<file path="src/rtl/alu_ctrl_issue.sv">
// ============================================================================
// Module   : alu_ctrl_issue
// Brief    : Decodes MIPS opcode/funct into the 6-bit ALU control code at the
//            ID/EX boundary; holds mult/div codes for a configurable count.
// Revision : 1.0
// ============================================================================
`default_nettype none

module alu_ctrl_issue #(
  parameter int MUL_CYCLES = 4,
  parameter int DIV_CYCLES = 8
) (
  input  logic       clk,
  input  logic       rst_n,
  input  logic       in_valid,
  output logic       in_ready,
  input  logic [5:0] opcode,
  input  logic [5:0] funct,
  input  logic       stall,
  input  logic       flush,
  output logic [5:0] alu_ctrl,
  output logic       out_valid,
  output logic       busy,
  output logic       illegal
);

  localparam logic [5:0] C_ADD  = 6'b000000;
  localparam logic [5:0] C_SUB  = 6'b000001;
  localparam logic [5:0] C_MULT = 6'b000010;
  localparam logic [5:0] C_DIV  = 6'b000011;
  localparam logic [5:0] C_OR   = 6'b000100;
  localparam logic [5:0] C_AND  = 6'b000101;
  localparam logic [5:0] C_SLT  = 6'b000111;
  localparam logic [5:0] C_XOR  = 6'b001000;
  localparam logic [5:0] C_NOR  = 6'b001001;
  localparam logic [5:0] C_JAL  = 6'b100000;

  localparam bit         MUL_MC   = (MUL_CYCLES > 1);
  localparam bit         DIV_MC   = (DIV_CYCLES > 1);
  localparam logic [4:0] MUL_LOAD = MUL_MC ? 5'(MUL_CYCLES - 2) : 5'd0;
  localparam logic [4:0] DIV_LOAD = DIV_MC ? 5'(DIV_CYCLES - 2) : 5'd0;

  typedef enum logic [1:0] {
    S_IDLE = 2'd0,
    S_EXEC = 2'd1,
    S_HOLD = 2'd2
  } state_t;

  state_t     state_q, state_d;
  logic [4:0] cnt_q, cnt_d;
  logic [5:0] ctrl_q, ctrl_d;
  logic       ill_q, ill_d;

  logic [5:0] dec_ctrl;
  logic       dec_ill;
  logic       dec_mul;
  logic       dec_div;
  logic       accept;

  always_comb begin
    dec_ctrl = C_ADD;
    dec_ill  = 1'b0;
    dec_mul  = 1'b0;
    dec_div  = 1'b0;
    if (opcode == 6'b000000) begin
      case (funct)
        6'b100000, 6'b100001: dec_ctrl = C_ADD;
        6'b100010, 6'b100011: dec_ctrl = C_SUB;
        6'b100100:            dec_ctrl = C_AND;
        6'b100101:            dec_ctrl = C_OR;
        6'b100110:            dec_ctrl = C_XOR;
        6'b100111:            dec_ctrl = C_NOR;
        6'b101010:            dec_ctrl = C_SLT;
        6'b011000: begin
          dec_ctrl = C_MULT;
          dec_mul  = 1'b1;
        end
        6'b011010: begin
          dec_ctrl = C_DIV;
          dec_div  = 1'b1;
        end
        default:              dec_ill  = 1'b1;
      endcase
    end else begin
      case (opcode)
        6'b001000, 6'b001001: dec_ctrl = C_ADD;
        6'b001100:            dec_ctrl = C_AND;
        6'b001101:            dec_ctrl = C_OR;
        6'b001110:            dec_ctrl = C_XOR;
        6'b001010:            dec_ctrl = C_SLT;
        6'b100011, 6'b101011: dec_ctrl = C_ADD;
        6'b000100, 6'b000101: dec_ctrl = C_SUB;
        6'b000011:            dec_ctrl = C_JAL;
        default:              dec_ill  = 1'b1;
      endcase
    end
  end

  assign in_ready = !stall && !flush && (state_q != S_HOLD);
  assign accept   = in_valid && in_ready;

  // Flush outranks stall; stall freezes everything, so accept is already gated.
  always_comb begin
    state_d = state_q;
    cnt_d   = cnt_q;
    ctrl_d  = ctrl_q;
    ill_d   = ill_q;
    if (flush) begin
      state_d = S_IDLE;
      cnt_d   = 5'd0;
      ctrl_d  = C_ADD;
      ill_d   = 1'b0;
    end else if (!stall) begin
      case (state_q)
        S_HOLD: begin
          if (cnt_q == 5'd0) begin
            state_d = S_EXEC;
          end else begin
            cnt_d = cnt_q - 5'd1;
          end
        end
        default: begin
          if (accept) begin
            ctrl_d = dec_ctrl;
            ill_d  = dec_ill;
            cnt_d  = 5'd0;
            if (dec_mul && MUL_MC) begin
              state_d = S_HOLD;
              cnt_d   = MUL_LOAD;
            end else if (dec_div && DIV_MC) begin
              state_d = S_HOLD;
              cnt_d   = DIV_LOAD;
            end else begin
              state_d = S_EXEC;
            end
          end else begin
            state_d = S_IDLE;
          end
        end
      endcase
    end
  end

  always_ff @(posedge clk or negedge rst_n) begin
    if (!rst_n) begin
      state_q <= S_IDLE;
      cnt_q   <= 5'd0;
      ctrl_q  <= C_ADD;
      ill_q   <= 1'b0;
    end else begin
      state_q <= state_d;
      cnt_q   <= cnt_d;
      ctrl_q  <= ctrl_d;
      ill_q   <= ill_d;
    end
  end

  assign alu_ctrl  = ctrl_q;
  assign out_valid = (state_q == S_EXEC) && !stall;
  assign busy      = (state_q == S_HOLD);
  assign illegal   = ill_q && out_valid;

endmodule

`default_nettype wire

</file>
<file path="config.mk">
export PLATFORM = asap7
export DESIGN_NAME = alu_ctrl_issue
export DESIGN_NICKNAME = d
export VERILOG_FILES = /design/src/rtl/alu_ctrl_issue.sv
export SDC_FILE = /design/constraint.sdc
export NUM_CORES = 1
export LEC_CHECK = 0
export BUFFER_PORTS_ARGS = -buffer_cell BUFx2_ASAP7_75t_R
export CORE_ASPECT_RATIO = 0.75
export CORE_MARGIN = 1.5
export CORE_UTILIZATION = 59
export CORNER = BC
export DETAILED_ROUTE_END_ITERATION = 7
export PLACE_DENSITY = 0.95
export SLEW_MARGIN = 20
export SYNTH_ARGS = -nofsm -noshare
export SYNTH_HDL_FRONTEND = slang
export SYNTH_SLANG_ARGS = --single-unit
</file>
<file path="constraint.sdc">
# times in ps, capacitances in fF
create_clock -name clk -period 500 [get_ports clk]
set_input_delay 100 -clock clk [delete_from_list [all_inputs] [get_ports clk]]
set_output_delay 100 -clock clk [all_outputs]
set_load 1 [all_outputs]
</file>
# Word level (Yosys, flattened, before mapping)

Cells that the tools add are included.

Reduce and logical (&&, ||, !) cells: 18
Divide/modulo/power cells: 0
Multiply operators: 0
$add $sub $neg: 1
Equality and inequality tests: 29
Shift operators: 0
Multiplexer cells: 32
Bitwise gates (word level): 0
Magnitude comparators: 0

Operators by type and width:

| cell                | count |
|---|---|
| $eq 6x6->1 const B  | 11 |
| $eq 6x4->1 const B  | 6 |
| $pmux 6 s6          | 1 |
| $pmux 4 s8          | 1 |
| $mux 6              | 5 |
| $mux 5              | 5 |
| $reduce_or 11->1    | 2 |
| $mux 2              | 7 |
| $eq 6x3->1 const B  | 2 |
| $eq 6x5->1 const B  | 2 |
| $mux 1              | 11 |
| $eq 6x2->1 const B  | 1 |
| $logic_not 6->1     | 1 |
| $mux 3              | 2 |
| $reduce_and 3->1    | 2 |
| $logic_and 1x1->1   | 5 |
| $logic_not 5->1     | 1 |
| $sub 5x1->5 const B | 1 |
| $ne 2x2->1 const B  | 2 |
| $reduce_or 2->1     | 2 |
| $ne 3x2->1 const B  | 1 |
| $ne 3x3->1 const B  | 1 |
| $reduce_bool 3->1   | 1 |
| $eq 2x1->1 const B  | 1 |
| other kinds (5)     | 6 |

Memories: 0
Logic and storage cells: 84
Memory bits (read-only): 0
Memory bits (writable): 0
Register bits after elaboration: 14
Bits in latches: 0

# Depth between registers and ports, before layout

Gate-level depths: netlist of run 1.

Depth after elaboration: 9
Mapped depth: 6
Gate-level depth less buffers: 6

# Worst setup path after synthesis of run 1

Ideal clock, no wire load.

Path kind: input port to output port
From: in stall
To: out illegal
Arrival: 150.4 ps
Path buffers: 0
Stages on the path: 4
Path slack: 249.6 ps
Data required time: 400.0 ps
Cell sequence: INVx1 -> AND3x1 -> NAND2x1 -> INVx1

Longest elaborated chain between the ends: 3

Ends and longest elaborated chain:

| what                | RTL line | RTL |
|---|---|---|
| start: declaration  | 19       | `input logic stall,` |
| $logic_not 1->1     | 159      | `assign out_valid = (state_q == S_EXEC) && !stall;` |
| $logic_and 1x1->1   | 159      |  |
| named net out_valid | 22       | `output logic out_valid,` |
| $logic_and 1x1->1   | 161      | `assign illegal = ill_q && out_valid;` |
| end: declaration    | 24       | `output logic illegal` |

The timed path passes the listed nets, and every way through them passes these cells.

# Worst setup path in the final report of run 1

From: in stall
To: out illegal

Longest elaborated chain between the ends: 3

Ends and longest elaborated chain:

| what              | RTL line |
|---|---|
| $logic_not 1->1   | 159 |
| $logic_and 1x1->1 | 159 |
| $logic_and 1x1->1 | 161 |

No other way between the ends.

==> results.md, run 1 <==
* Clock slew at reported path FFs at 17 ps
* # IOs at 27
* I/O Buffers at 25
* First-pass GRT wire length at 540 um
* YS warnings at 1
* Overflow after GRT at 0
* Routed Antenna Nets at 0
* Hold-fix buffers, CTS at 0
* Power Density at 3770 mW/mm2
* CTS tree: done
* CP Data Arrival Time at 185 ps
* HPWL Detailed at 276 um
* WL M4 at 38 um
* Critical path launch point type: primary input
* Path depth of the worst reg2reg path at 6
* M4 usage at 0.0306
* Minimum clock period at 285 ps
* Synth-to-Final Area Change at 19.8%
* Critical Path Sink Type: output port
* Grt M3 use at 0.114
* Wirelength per Cell at 1.69 um
* Residual DRC at 0
* Mean Syn Cell Area at 0.124 um2
* Total global-route track usage at 0.0627
* Die area at 67.5 um2
* Post-synth top area share at 0.309
* Highest Clock Rate at 3.51 GHz
* Clock Sinks at 13
* Hold Path Class: reg -> reg
* Root Driver: BUFx2
* Main synth FF type: DFFASRHQNx1
* DRT Pass-1 Iters at 2
* Critical-path cell list: BUFx2, INVx1, AND3x1, NAND2x1, INVx1, BUFx2
* Tcrit/Tclk final at 0.570
* #FFs+latches synth at 13
* Sequential share of the synthesized area at 0.309
* Gpl congestion at 0.494
* Pin count of the biggest net entering global routing at 14
* Maxcap violations at 0
* Worst Skew at 2.21 ps
* Final setup fails at 0
* Count leader, synth: INVx1
* Vias in the first global route at 1,240
* Post-CTS setup buffer count at 0
* M3 routed WL at 156 um
* Max_slew headroom at 0.851
* Crit path largest cell delay at 23 ps
* Nets at 184
* Setup TNS at 0 ps
* WL M2 at 120 um
* Asr flop ratio synth at 1.00
* Worst-skew pair later-pin latency at 31 ps
* Worst hold slack at 41.9 ps
* Starting DRT DRC Count at 34
* Std cell rows at 16
* Leakage power at 9.89 nW
* Family with the most delay on the worst path: buffers and inverters
* Reg2reg start: state_q[1]
* Fraction of layout cells with a size suffix above 1 at 0.380
* GR peak layer: M2
* Vias at 1,335
* Hold-critical path depth at 1
* Crit path max-delay cell type: AND3x1
* Dominant cell type by area after synthesis: DFFASRHQNx1
* Critical path fanouts, max at 6
* List of most frequent post-synthesis cells: 18 x INVx1, 15 x AO21x1, 13 x DFFASRHQNx1
* GR Util M2 at 0.135
* CTS buffer count at 3
* Die Y at 7.50 um
* CP bufs+invs at 4
* Unique masters post-synth at 42
* Die Span X at 9.00 um
* Crit path depth at 6
* Mapped Area at 16.0 um2
* Post_cts resized at 0
* Clk buf depth at 2
* Outcome: complete, no violations
* Max IR drop VDD at 0.901 mV
* Pin slew with the least headroom to its limit at 47.7 ps
* Critical Path Source: stall
* Initial Util at 0.622
* Routed WL at 335 um
* Kind of critical path: in -> out
* Placeable Area at 25.7 um2
* ANT cells at 0
* Worst hold start: cnt_q[4]
* WP data required at 400 ps
* Post-Syn Instances at 129
* Area contributors post-synth: DFFASRHQNx1 31%, AO21x1 8.2%, AND3x1 4.9%
* Max H-tree Level at 1
* Post-DR vias/cell at 6.74
* RSZ-0062 raised after global routing: no
* Hold Vio Cnt, Final at 0
* Max-slew violation count at 0
-- final timing paths --
| check | end | slack [ps] |
|---|---|---|
| min | cnt_q[4] | 42 |
| min reg2reg | cnt_q[4] | 42 |
| min in group asynchronous | state_q[0] | 70 |
| max in group asynchronous | cnt_q[1] | 419 |
| max reg2reg | state_q[0] | 318 |
| max | illegal | 215 |
-- cell type report --
type,instances,area (um2)
tie cells,14,0.612
flip-flops and latches,13,4.93
well taps,32,0.933
fillers,145,6.55
multi-input cells,86,9.30
inverters,24,1.22
clock buffers,4,0.292
repair buffers,25,1.82
-- cells in the final DEF, fill, tap and decap left out --
cell,n
OAI21x1,2
AO33x2,1
INVx2,3
AO32x1,2
NOR2x2,1
TIEHIx1,13
BUFx2,29
OR3x2,1
OR3x1,3
AOI211x1,2
AND4x1,2
AND3x1,9
INVx1,18
OR4x2,2
AO22x1,1
OR4x1,2
AND5x1,3
AND4x2,1
AO221x1,1
OR2x2,1
AND5x2,1
AOI22x1,1
OA211x2,6
NAND2x2,1
OAI22x1,1
AO21x1,15
OA21x2,4
AOI21x1,2
NAND3x1,1
AO31x2,1
TIELOx1,1
AO32x2,1
NAND2x1,6
NOR2x1,5
XNOR2x2,1
INVx4,3
AND2x2,5
AO21x2,1
DFFASRHQNx1,13
-- worst register-to-register path: cells and delay by family, from the launching register on --
family	cells	stage delay (ps)
buf+inv	2	23
simple gates	2	61
flops	1	60
compound gates	2	27
-- stage by stage --
stage | instance area, um2 | instances | setup WS (ps) | util | power [mW]
finish | 19.1 | 198 | 215 | 0.745 | 0.0720
global route | 19.1 | 198 | 210 | 0.745 | 0.0746
CTS | 19.1 | 198 | 215 | 0.745 | 0.0723
detailed placement | 18.8 | 194 | 215 | 0.734 | 0.0495
global placement | 18.8 | 194 | 217 | 0.734 | 0.0490
floorplan | 16.5 | 141 | 250 | - | 0.0423
-- routing by layer --
metal,share of wire,vias to the layer above
M2,0.36,708
M7,0,-
M6,0,0
M4,0.11,17
M5,0.057,0
M1,-,520
M3,0.47,90
-- flip-flops by register name (all words and copies together), names as in the netlist --
signal / flops
alu_ctrl: 5
cnt_q: 5
state_q: 2
ill_q: 1
-- power by group --
part / leakage [nW] / switching (mW) / internal, mW
Clock: 0.174 / 0.0124 / 0.0106
Combinational: 8.39 / 0.0135 / 0.0101
Sequential: 1.33 / 0.000717 / 0.0247
-- kinds of logic (layout without fill, tap and decap cells) --
family	count (synthesis)	in the layout	share of synthesized area
AOI/OAI and AO/OA	41	41	0.292
xor gates and xnor gates	1	1	0.0101
buffers and inverters	28	53	0.102
DFF	13	13	0.309
other	2	14	0.00548
and+or+nand+nor	44	44	0.282
(Power assumes the default switching activity.)
==> run 2, diff against run 1 <==
--- a/config.mk
+++ b/config.mk
@@ -5,13 +5,14 @@
 export SDC_FILE = /design/constraint.sdc
 export NUM_CORES = 1
 export LEC_CHECK = 0
+export ABC_AREA = 1
 export BUFFER_PORTS_ARGS = -buffer_cell BUFx2_ASAP7_75t_R
 export CORE_ASPECT_RATIO = 0.75
 export CORE_MARGIN = 1.5
-export CORE_UTILIZATION = 59
+export CORE_UTILIZATION = 50
 export CORNER = BC
 export DETAILED_ROUTE_END_ITERATION = 7
-export PLACE_DENSITY = 0.95
+export PLACE_DENSITY = 0.89
 export SLEW_MARGIN = 20
 export SYNTH_ARGS = -nofsm -noshare
 export SYNTH_HDL_FRONTEND = slang
==> constraint.sdc (replaced) <==
# times in ps, capacitances in fF
create_clock -name clk -period 250 [get_ports clk]
set_input_delay 50 -clock clk [delete_from_list [all_inputs] [get_ports clk]]
set_output_delay 50 -clock clk [all_outputs]
set_load 1 [all_outputs]
==> run 2 against run 1 <==
Net effect: combinational power increased by 87%; setup slack worse by 170 ps; global-route usage down 1.3 points; sequential cell count unchanged; core utilization shrank 10 points; sequential share of layout area down 2.9 points; critical path depth shrank 1; die area rose by 20%; count of clock-buffer cells in the layout did not move; total power increased by 89%; register-to-register slack worse by 250 ps; critical path type is now reg -> out; critical endpoint is now in_ready; largest cell class unchanged.
==> results.md, run 2 <==
* Crit path largest cell delay at 57 ps
* CTS buffer count at 3
* Mean Syn Cell Area at 0.112 um2
* Most common cell after layout, fill and taps aside: INVx1
* Max IR drop VDD at 1.70 mV
* Max_slew headroom at 0.861
* Critical path launch point type: flip-flop
* Post-CTS setup buffer count at 0
* DRT Pass-1 Iters at 4
* Synth-to-Final Area Change at 20.2%
* Total global-route track usage at 0.0499
* Die Span X at 9.91 um
* Critical Path Sink Type: output port
* Critical-path cell list: NOR2x2, NOR2x2, NAND2x2, INVx1, BUFx2
* Final WS setup at 48.2 ps
* Power Density at 6320 mW/mm2
* Worst Skew at 2.35 ps
* Crit path max-delay cell type: DFFASRHQNx1
* Vias in the first global route at 1,236
* Residual DRC at 0
* Max-slew violation count at 0
* Clk buf depth at 2
* Outcome: complete, no violations
* Total Power at 136 uW
* Leakage power at 11.1 nW
* Final instance area at 21.5 um2
* Main synth FF type: DFFASRHQNx1
* Post-Syn Instances at 160
* RSZ-0062 raised after global routing: no
* First-pass GRT wire length at 536 um
* Hold-fix buffers, CTS at 0
* Area contributors post-synth: DFFASRHQNx1 28%, NAND2x1 14%, OAI21x1 9.8%
* Tcrit/Tclk final at 0.807
* Kind of critical path: reg -> out
* YS warnings at 1
* HPWL Detailed at 280 um
* Max H-tree Level at 1
* Most frequent cells in the layout: 35 x INVx1, 29 x BUFx2, 28 x NAND2x1
* Setup TNS at 0 ps
* I/O Buffers at 25
* CTS tree: done
* R2R Setup Slk at 73 ps
* CP dominant cell by count: NOR2x2
* ANT cells at 0
* Unique masters post-synth at 23
* Post-synth top area share at 0.275
* Mapped Area at 17.9 um2
* Worst-skew pair later-pin latency at 31 ps
* Pin count of the biggest net entering global routing at 14
* Die Y at 8.18 um
* Maxcap violations at 0
* Starting DRT DRC Count at 18
* Fraction of layout cells with a size suffix above 1 at 0.260
* Post-Place Cell Area at 21.2 um2
* Worst hold slack at 20.1 ps
* Die area at 81.0 um2
* Root Driver: BUFx2
* # IOs at 27
* WP data required at 200 ps
* Clock Sinks at 13
* Reg2reg start: state_q[0]
* Gpl congestion at 0.480
* Place WS at 66.5 ps
* Overflow after GRT at 0
* List of most frequent post-synthesis cells: 35 x INVx1, 28 x NAND2x1, 18 x NOR2x1
* Nets at 218
* Final setup fails at 0
* Std cell rows at 18
* Count leader, synth: INVx1
* Hold Vio Cnt, Final at 0
* Wirelength per Cell at 1.31 um
* Critical path fanouts, max at 5
* Asr flop ratio synth at 1.00
* Pin slew with the least headroom to its limit at 44.4 ps
* Post-DR vias/cell at 5.48
* Initial Util at 0.537
* Path depth of the worst reg2reg path at 8
* Grt M3 use at 0.0876
* FF-to-FF End: alu_ctrl[1]
* M4 usage at 0.0154
* Routed Antenna Nets at 0
* Minimum clock period at 202 ps
* Placeable Area at 33.3 um2
* Routed WL at 309 um
* #FFs+latches synth at 13
* Clock slew at reported path FFs at 18 ps
* GR peak layer: M2
* Vias at 1,293
* Sequential share of the synthesized area at 0.275
* GR Util M2 at 0.122
* Dominant cell type by area after synthesis: DFFASRHQNx1
* Highest Clock Rate at 4.96 GHz
* Post_cts resized at 0
* CP Data Arrival Time at 152 ps
* Hold Path Class: in -> async
==> run 2: kinds of logic (layout without fill, tap and decap cells) <==
logic type,Yosys count,after routing,synth area share
buf+inv,40,68,0.104
other cells,2,14,0.00489
simple gates,69,69,0.381
flops,13,13,0.275
compound gates,35,35,0.225
xor+xnor,1,1,0.00896
==> run 2: layout make-up <==
class                   instances  area (um2)
inverters                      39        1.79
multi-input cells             105        11.0
clock buffers                   4       0.292
fillers                       200        11.8
flip-flops and latches         13        4.93
tie cells                      14       0.612
repair buffers                 25        1.82
well taps                      36        1.05
==> run 2: how the worst max path moves through the flow <==
stage	startpoint	endpoint	cells after the start	slack [ps]
floorplan	state_q[0]	alu_ctrl[1]	8	87
global placement	opcode[4]	cnt_q[1]	8	71
detailed placement	opcode[4]	cnt_q[2]	8	67
CTS	state_q[0]	in_ready	6	48
global route	state_q[0]	in_ready	6	42
finish	state_q[1]	in_ready	5	48
==> run 2: critical path: cells and delay by family (launching register included) <==
kind / cells / cell delay [ps]
DFF: 1 / 57
and+or+nand+nor: 3 / 43
buffers and inverters: 2 / 20
==> run 2: metrics by stage <==
stage	util	instances
after floorplan	-	172
after global placement	0.636	232
after detailed placement	0.636	232
after CTS	0.645	236
after global routing	0.645	236
final	0.645	236
==> run 2: metal layers <==
layer / wire length (um) / vias to the layer above
M6: 0 / 0
M7: 0 / -
M3: 130 / 62
M4: 27 / 12
M5: 14 / 0
M2: 136 / 667
M1: - / 552
==> run 2: power by group <==
| part | leakage (nW) | total (mW) | switching, mW | internal [mW] |
|---|---|---|---|---|
| logic | 9.64 | 0.0440 | 0.0296 | 0.0143 |
| registers | 1.30 | 0.0454 | 0.000617 | 0.0448 |
| clock network | 0.174 | 0.0466 | 0.0253 | 0.0213 |
| total | 11.1 | 0.136 | 0.0556 | 0.0804 |
==> run 3, diff against run 2 <==
--- a/config.mk
+++ b/config.mk
@@ -5,14 +5,14 @@
 export SDC_FILE = /design/constraint.sdc
 export NUM_CORES = 1
 export LEC_CHECK = 0
-export ABC_AREA = 1
+export ABC_AREA = 0
 export BUFFER_PORTS_ARGS = -buffer_cell BUFx2_ASAP7_75t_R
 export CORE_ASPECT_RATIO = 0.75
 export CORE_MARGIN = 1.5
-export CORE_UTILIZATION = 50
+export CORE_UTILIZATION = 55
 export CORNER = BC
 export DETAILED_ROUTE_END_ITERATION = 7
-export PLACE_DENSITY = 0.89
+export PLACE_DENSITY = 0.93
 export SLEW_MARGIN = 20
 export SYNTH_ARGS = -nofsm -noshare
 export SYNTH_HDL_FRONTEND = slang
==> constraint.sdc (replaced) <==
# times in ps, capacitances in fF
create_clock -name clk -period 200 [get_ports clk]
set_input_delay 40 -clock clk [delete_from_list [all_inputs] [get_ports clk]]
set_output_delay 40 -clock clk [all_outputs]
set_load 1 [all_outputs]
==> run 3 against run 2 <==
Net effect: routed wire length up 14%; clock power up 27%; cell count shrank 14%; sequential share of layout area up 2.3 points; sequential cell count did not move; die area fell by 13%; largest power group is now registers; highest routed layer unchanged.
==> results.md, run 3 (same netlist as run 1, synthesis figures left out) <==
* Highest Clock Rate at 5.26 GHz
* Final instance area at 19.6 um2
* Critical path fanouts, max at 7
* Die Span X at 9.22 um
* Outcome: complete, no violations
* Tcrit/Tclk final at 0.951
* Switching Fraction at 0.376
* Max H-tree Level at 1
* Overflow after GRT at 0
* Pin slew with the least headroom to its limit at 43.1 ps
* Initial Util at 0.600
* Most common cell after layout, fill and taps aside: BUFx2
* Die area at 70.6 um2
* CP Data Arrival Time at 150 ps
* Crit path largest cell delay at 55 ps
* Power Density at 9420 mW/mm2
* Residual DRC at 0
* ANT cells at 0
* Worst-skew pair later-pin latency at 31 ps
* Gpl congestion at 0.489
* Hold Path Class: in -> async
* Setup TNS at 0 ps
* I/O Buffers at 25
* Vias in the first global route at 1,335
* Post-CTS setup buffer count at 0
* Starting DRT DRC Count at 53
* HPWL Detailed at 276 um
* Clock Sinks at 13
* Max_slew headroom at 0.865
* Crit path max-delay cell type: DFFASRHQNx1
* Critical Path Source: state_q[1]
* Grt M3 use at 0.125
* Vias at 1,387
* Post_cts resized at 0
* Hold-fix buffers, CTS at 0
* First-pass GRT wire length at 583 um
* CTS tree: done
* Sequential power share at 0.345
* Routed Antenna Nets at 0
* Nets at 189
* Comb power frac at 0.334
* Minimum clock period at 190 ps
* Clk pwr share at 0.321
* Post-Place Cell Area at 19.0 um2
* Clk buf depth at 2
* Routed WL at 352 um
* Fill cells at 157
* Critical-path cell list: INVx4, NAND2x2, AND2x2, BUFx2
* Total global-route track usage at 0.0629
* Die Y at 7.66 um
* M4 usage at 0.0301
* Final setup fails at 0
* RSZ-0062 raised after global routing: no
* GR Util M2 at 0.126
* Fraction of layout cells with a size suffix above 1 at 0.398
* DRT Pass-1 Iters at 2
* Clock slew at reported path FFs at 17 ps
* Synth-to-Final Area Change at 22.6%
* Pin count of the biggest net entering global routing at 14
* Placeable Area at 26.6 um2
* Worst Skew at 1.89 ps
* Family with the most delay on the worst path: flip-flops
* Max IR drop VDD at 2.20 mV
* Kind of critical path: reg -> out
* Std cell rows at 16
* Max-slew violation count at 0
* Critical path launch point type: flip-flop
* # IOs at 27
* Psw at 69.2 uW
* Wirelength per Cell at 1.73 um
* Internal power at 115 uW
* CP bufs+invs at 2
* Root Driver: BUFx2
* WP data required at 160 ps
* CTS buffer count at 3
* Reg2reg start: state_q[1]
* Leakage power at 10.5 nW
* Critical Path Sink Type: output port
* Post-DR vias/cell at 6.83
* Maxcap violations at 0
* GR peak layer: M2
* Hold Vio Cnt, Final at 0
* Most frequent cells in the layout: 29 x BUFx2, 18 x INVx1, 15 x AO21x1
run 3: metrics by stage:
stage               hold WS, ps  instances   util  setup WS [ps]  total power [mW]
floorplan                  23.1        141      -           33.5             0.106
global placement           40.7        196  0.714           20.6             0.123
detailed placement         42.0        196  0.714           18.1             0.125
CTS                        9.84        200  0.725           1.30             0.183
global route               8.92        203  0.735           3.58             0.191
finish                     10.1        203  0.735           9.89             0.184
run 3: layout make-up:
cell class	instances	area (um2)	share of cell area
Timing Repair Buffer	30	2.26	0.116
Clock buffer	4	0.292	0.0149
Inverter	24	1.22	0.0626
Multi-Input combinational cell	86	9.30	0.476
Sequential cell	13	4.93	0.252
Tap cell	32	0.933	0.0477
Tie cell	14	0.612	0.0313
run 3: per-layer routing:
layer	routed length (um)	part of all wire
M2	122	0.35
M6	0	0
M4	45	0.13
M3	163	0.46
M7	0	0
M5	20	0.057
run 3: worst paths after layout:
check / slack, ps / to / cells after the start
min in group clk: 30 / cnt_q[3] / 3
setup reg to reg: 23 / state_q[0] / 6
hold / removal: 10 / cnt_q[4] / 1
hold reg to reg: 42 / cnt_q[4] / 1
max in group asynchronous: 180 / cnt_q[0] / 1
setup / recovery: 10 / in_ready / 4
run 3: power groups by stage:
stage	Clock (mW)	Sequential (mW)	Combinational (mW)
after global placement	0	0.0652	0.0581
after global routing	0.0633	0.0636	0.0641
after CTS	0.0593	0.0636	0.0597
after floorplan	0	0.0651	0.0406
after detailed placement	0	0.0653	0.0594
final	0.0592	0.0635	0.0616
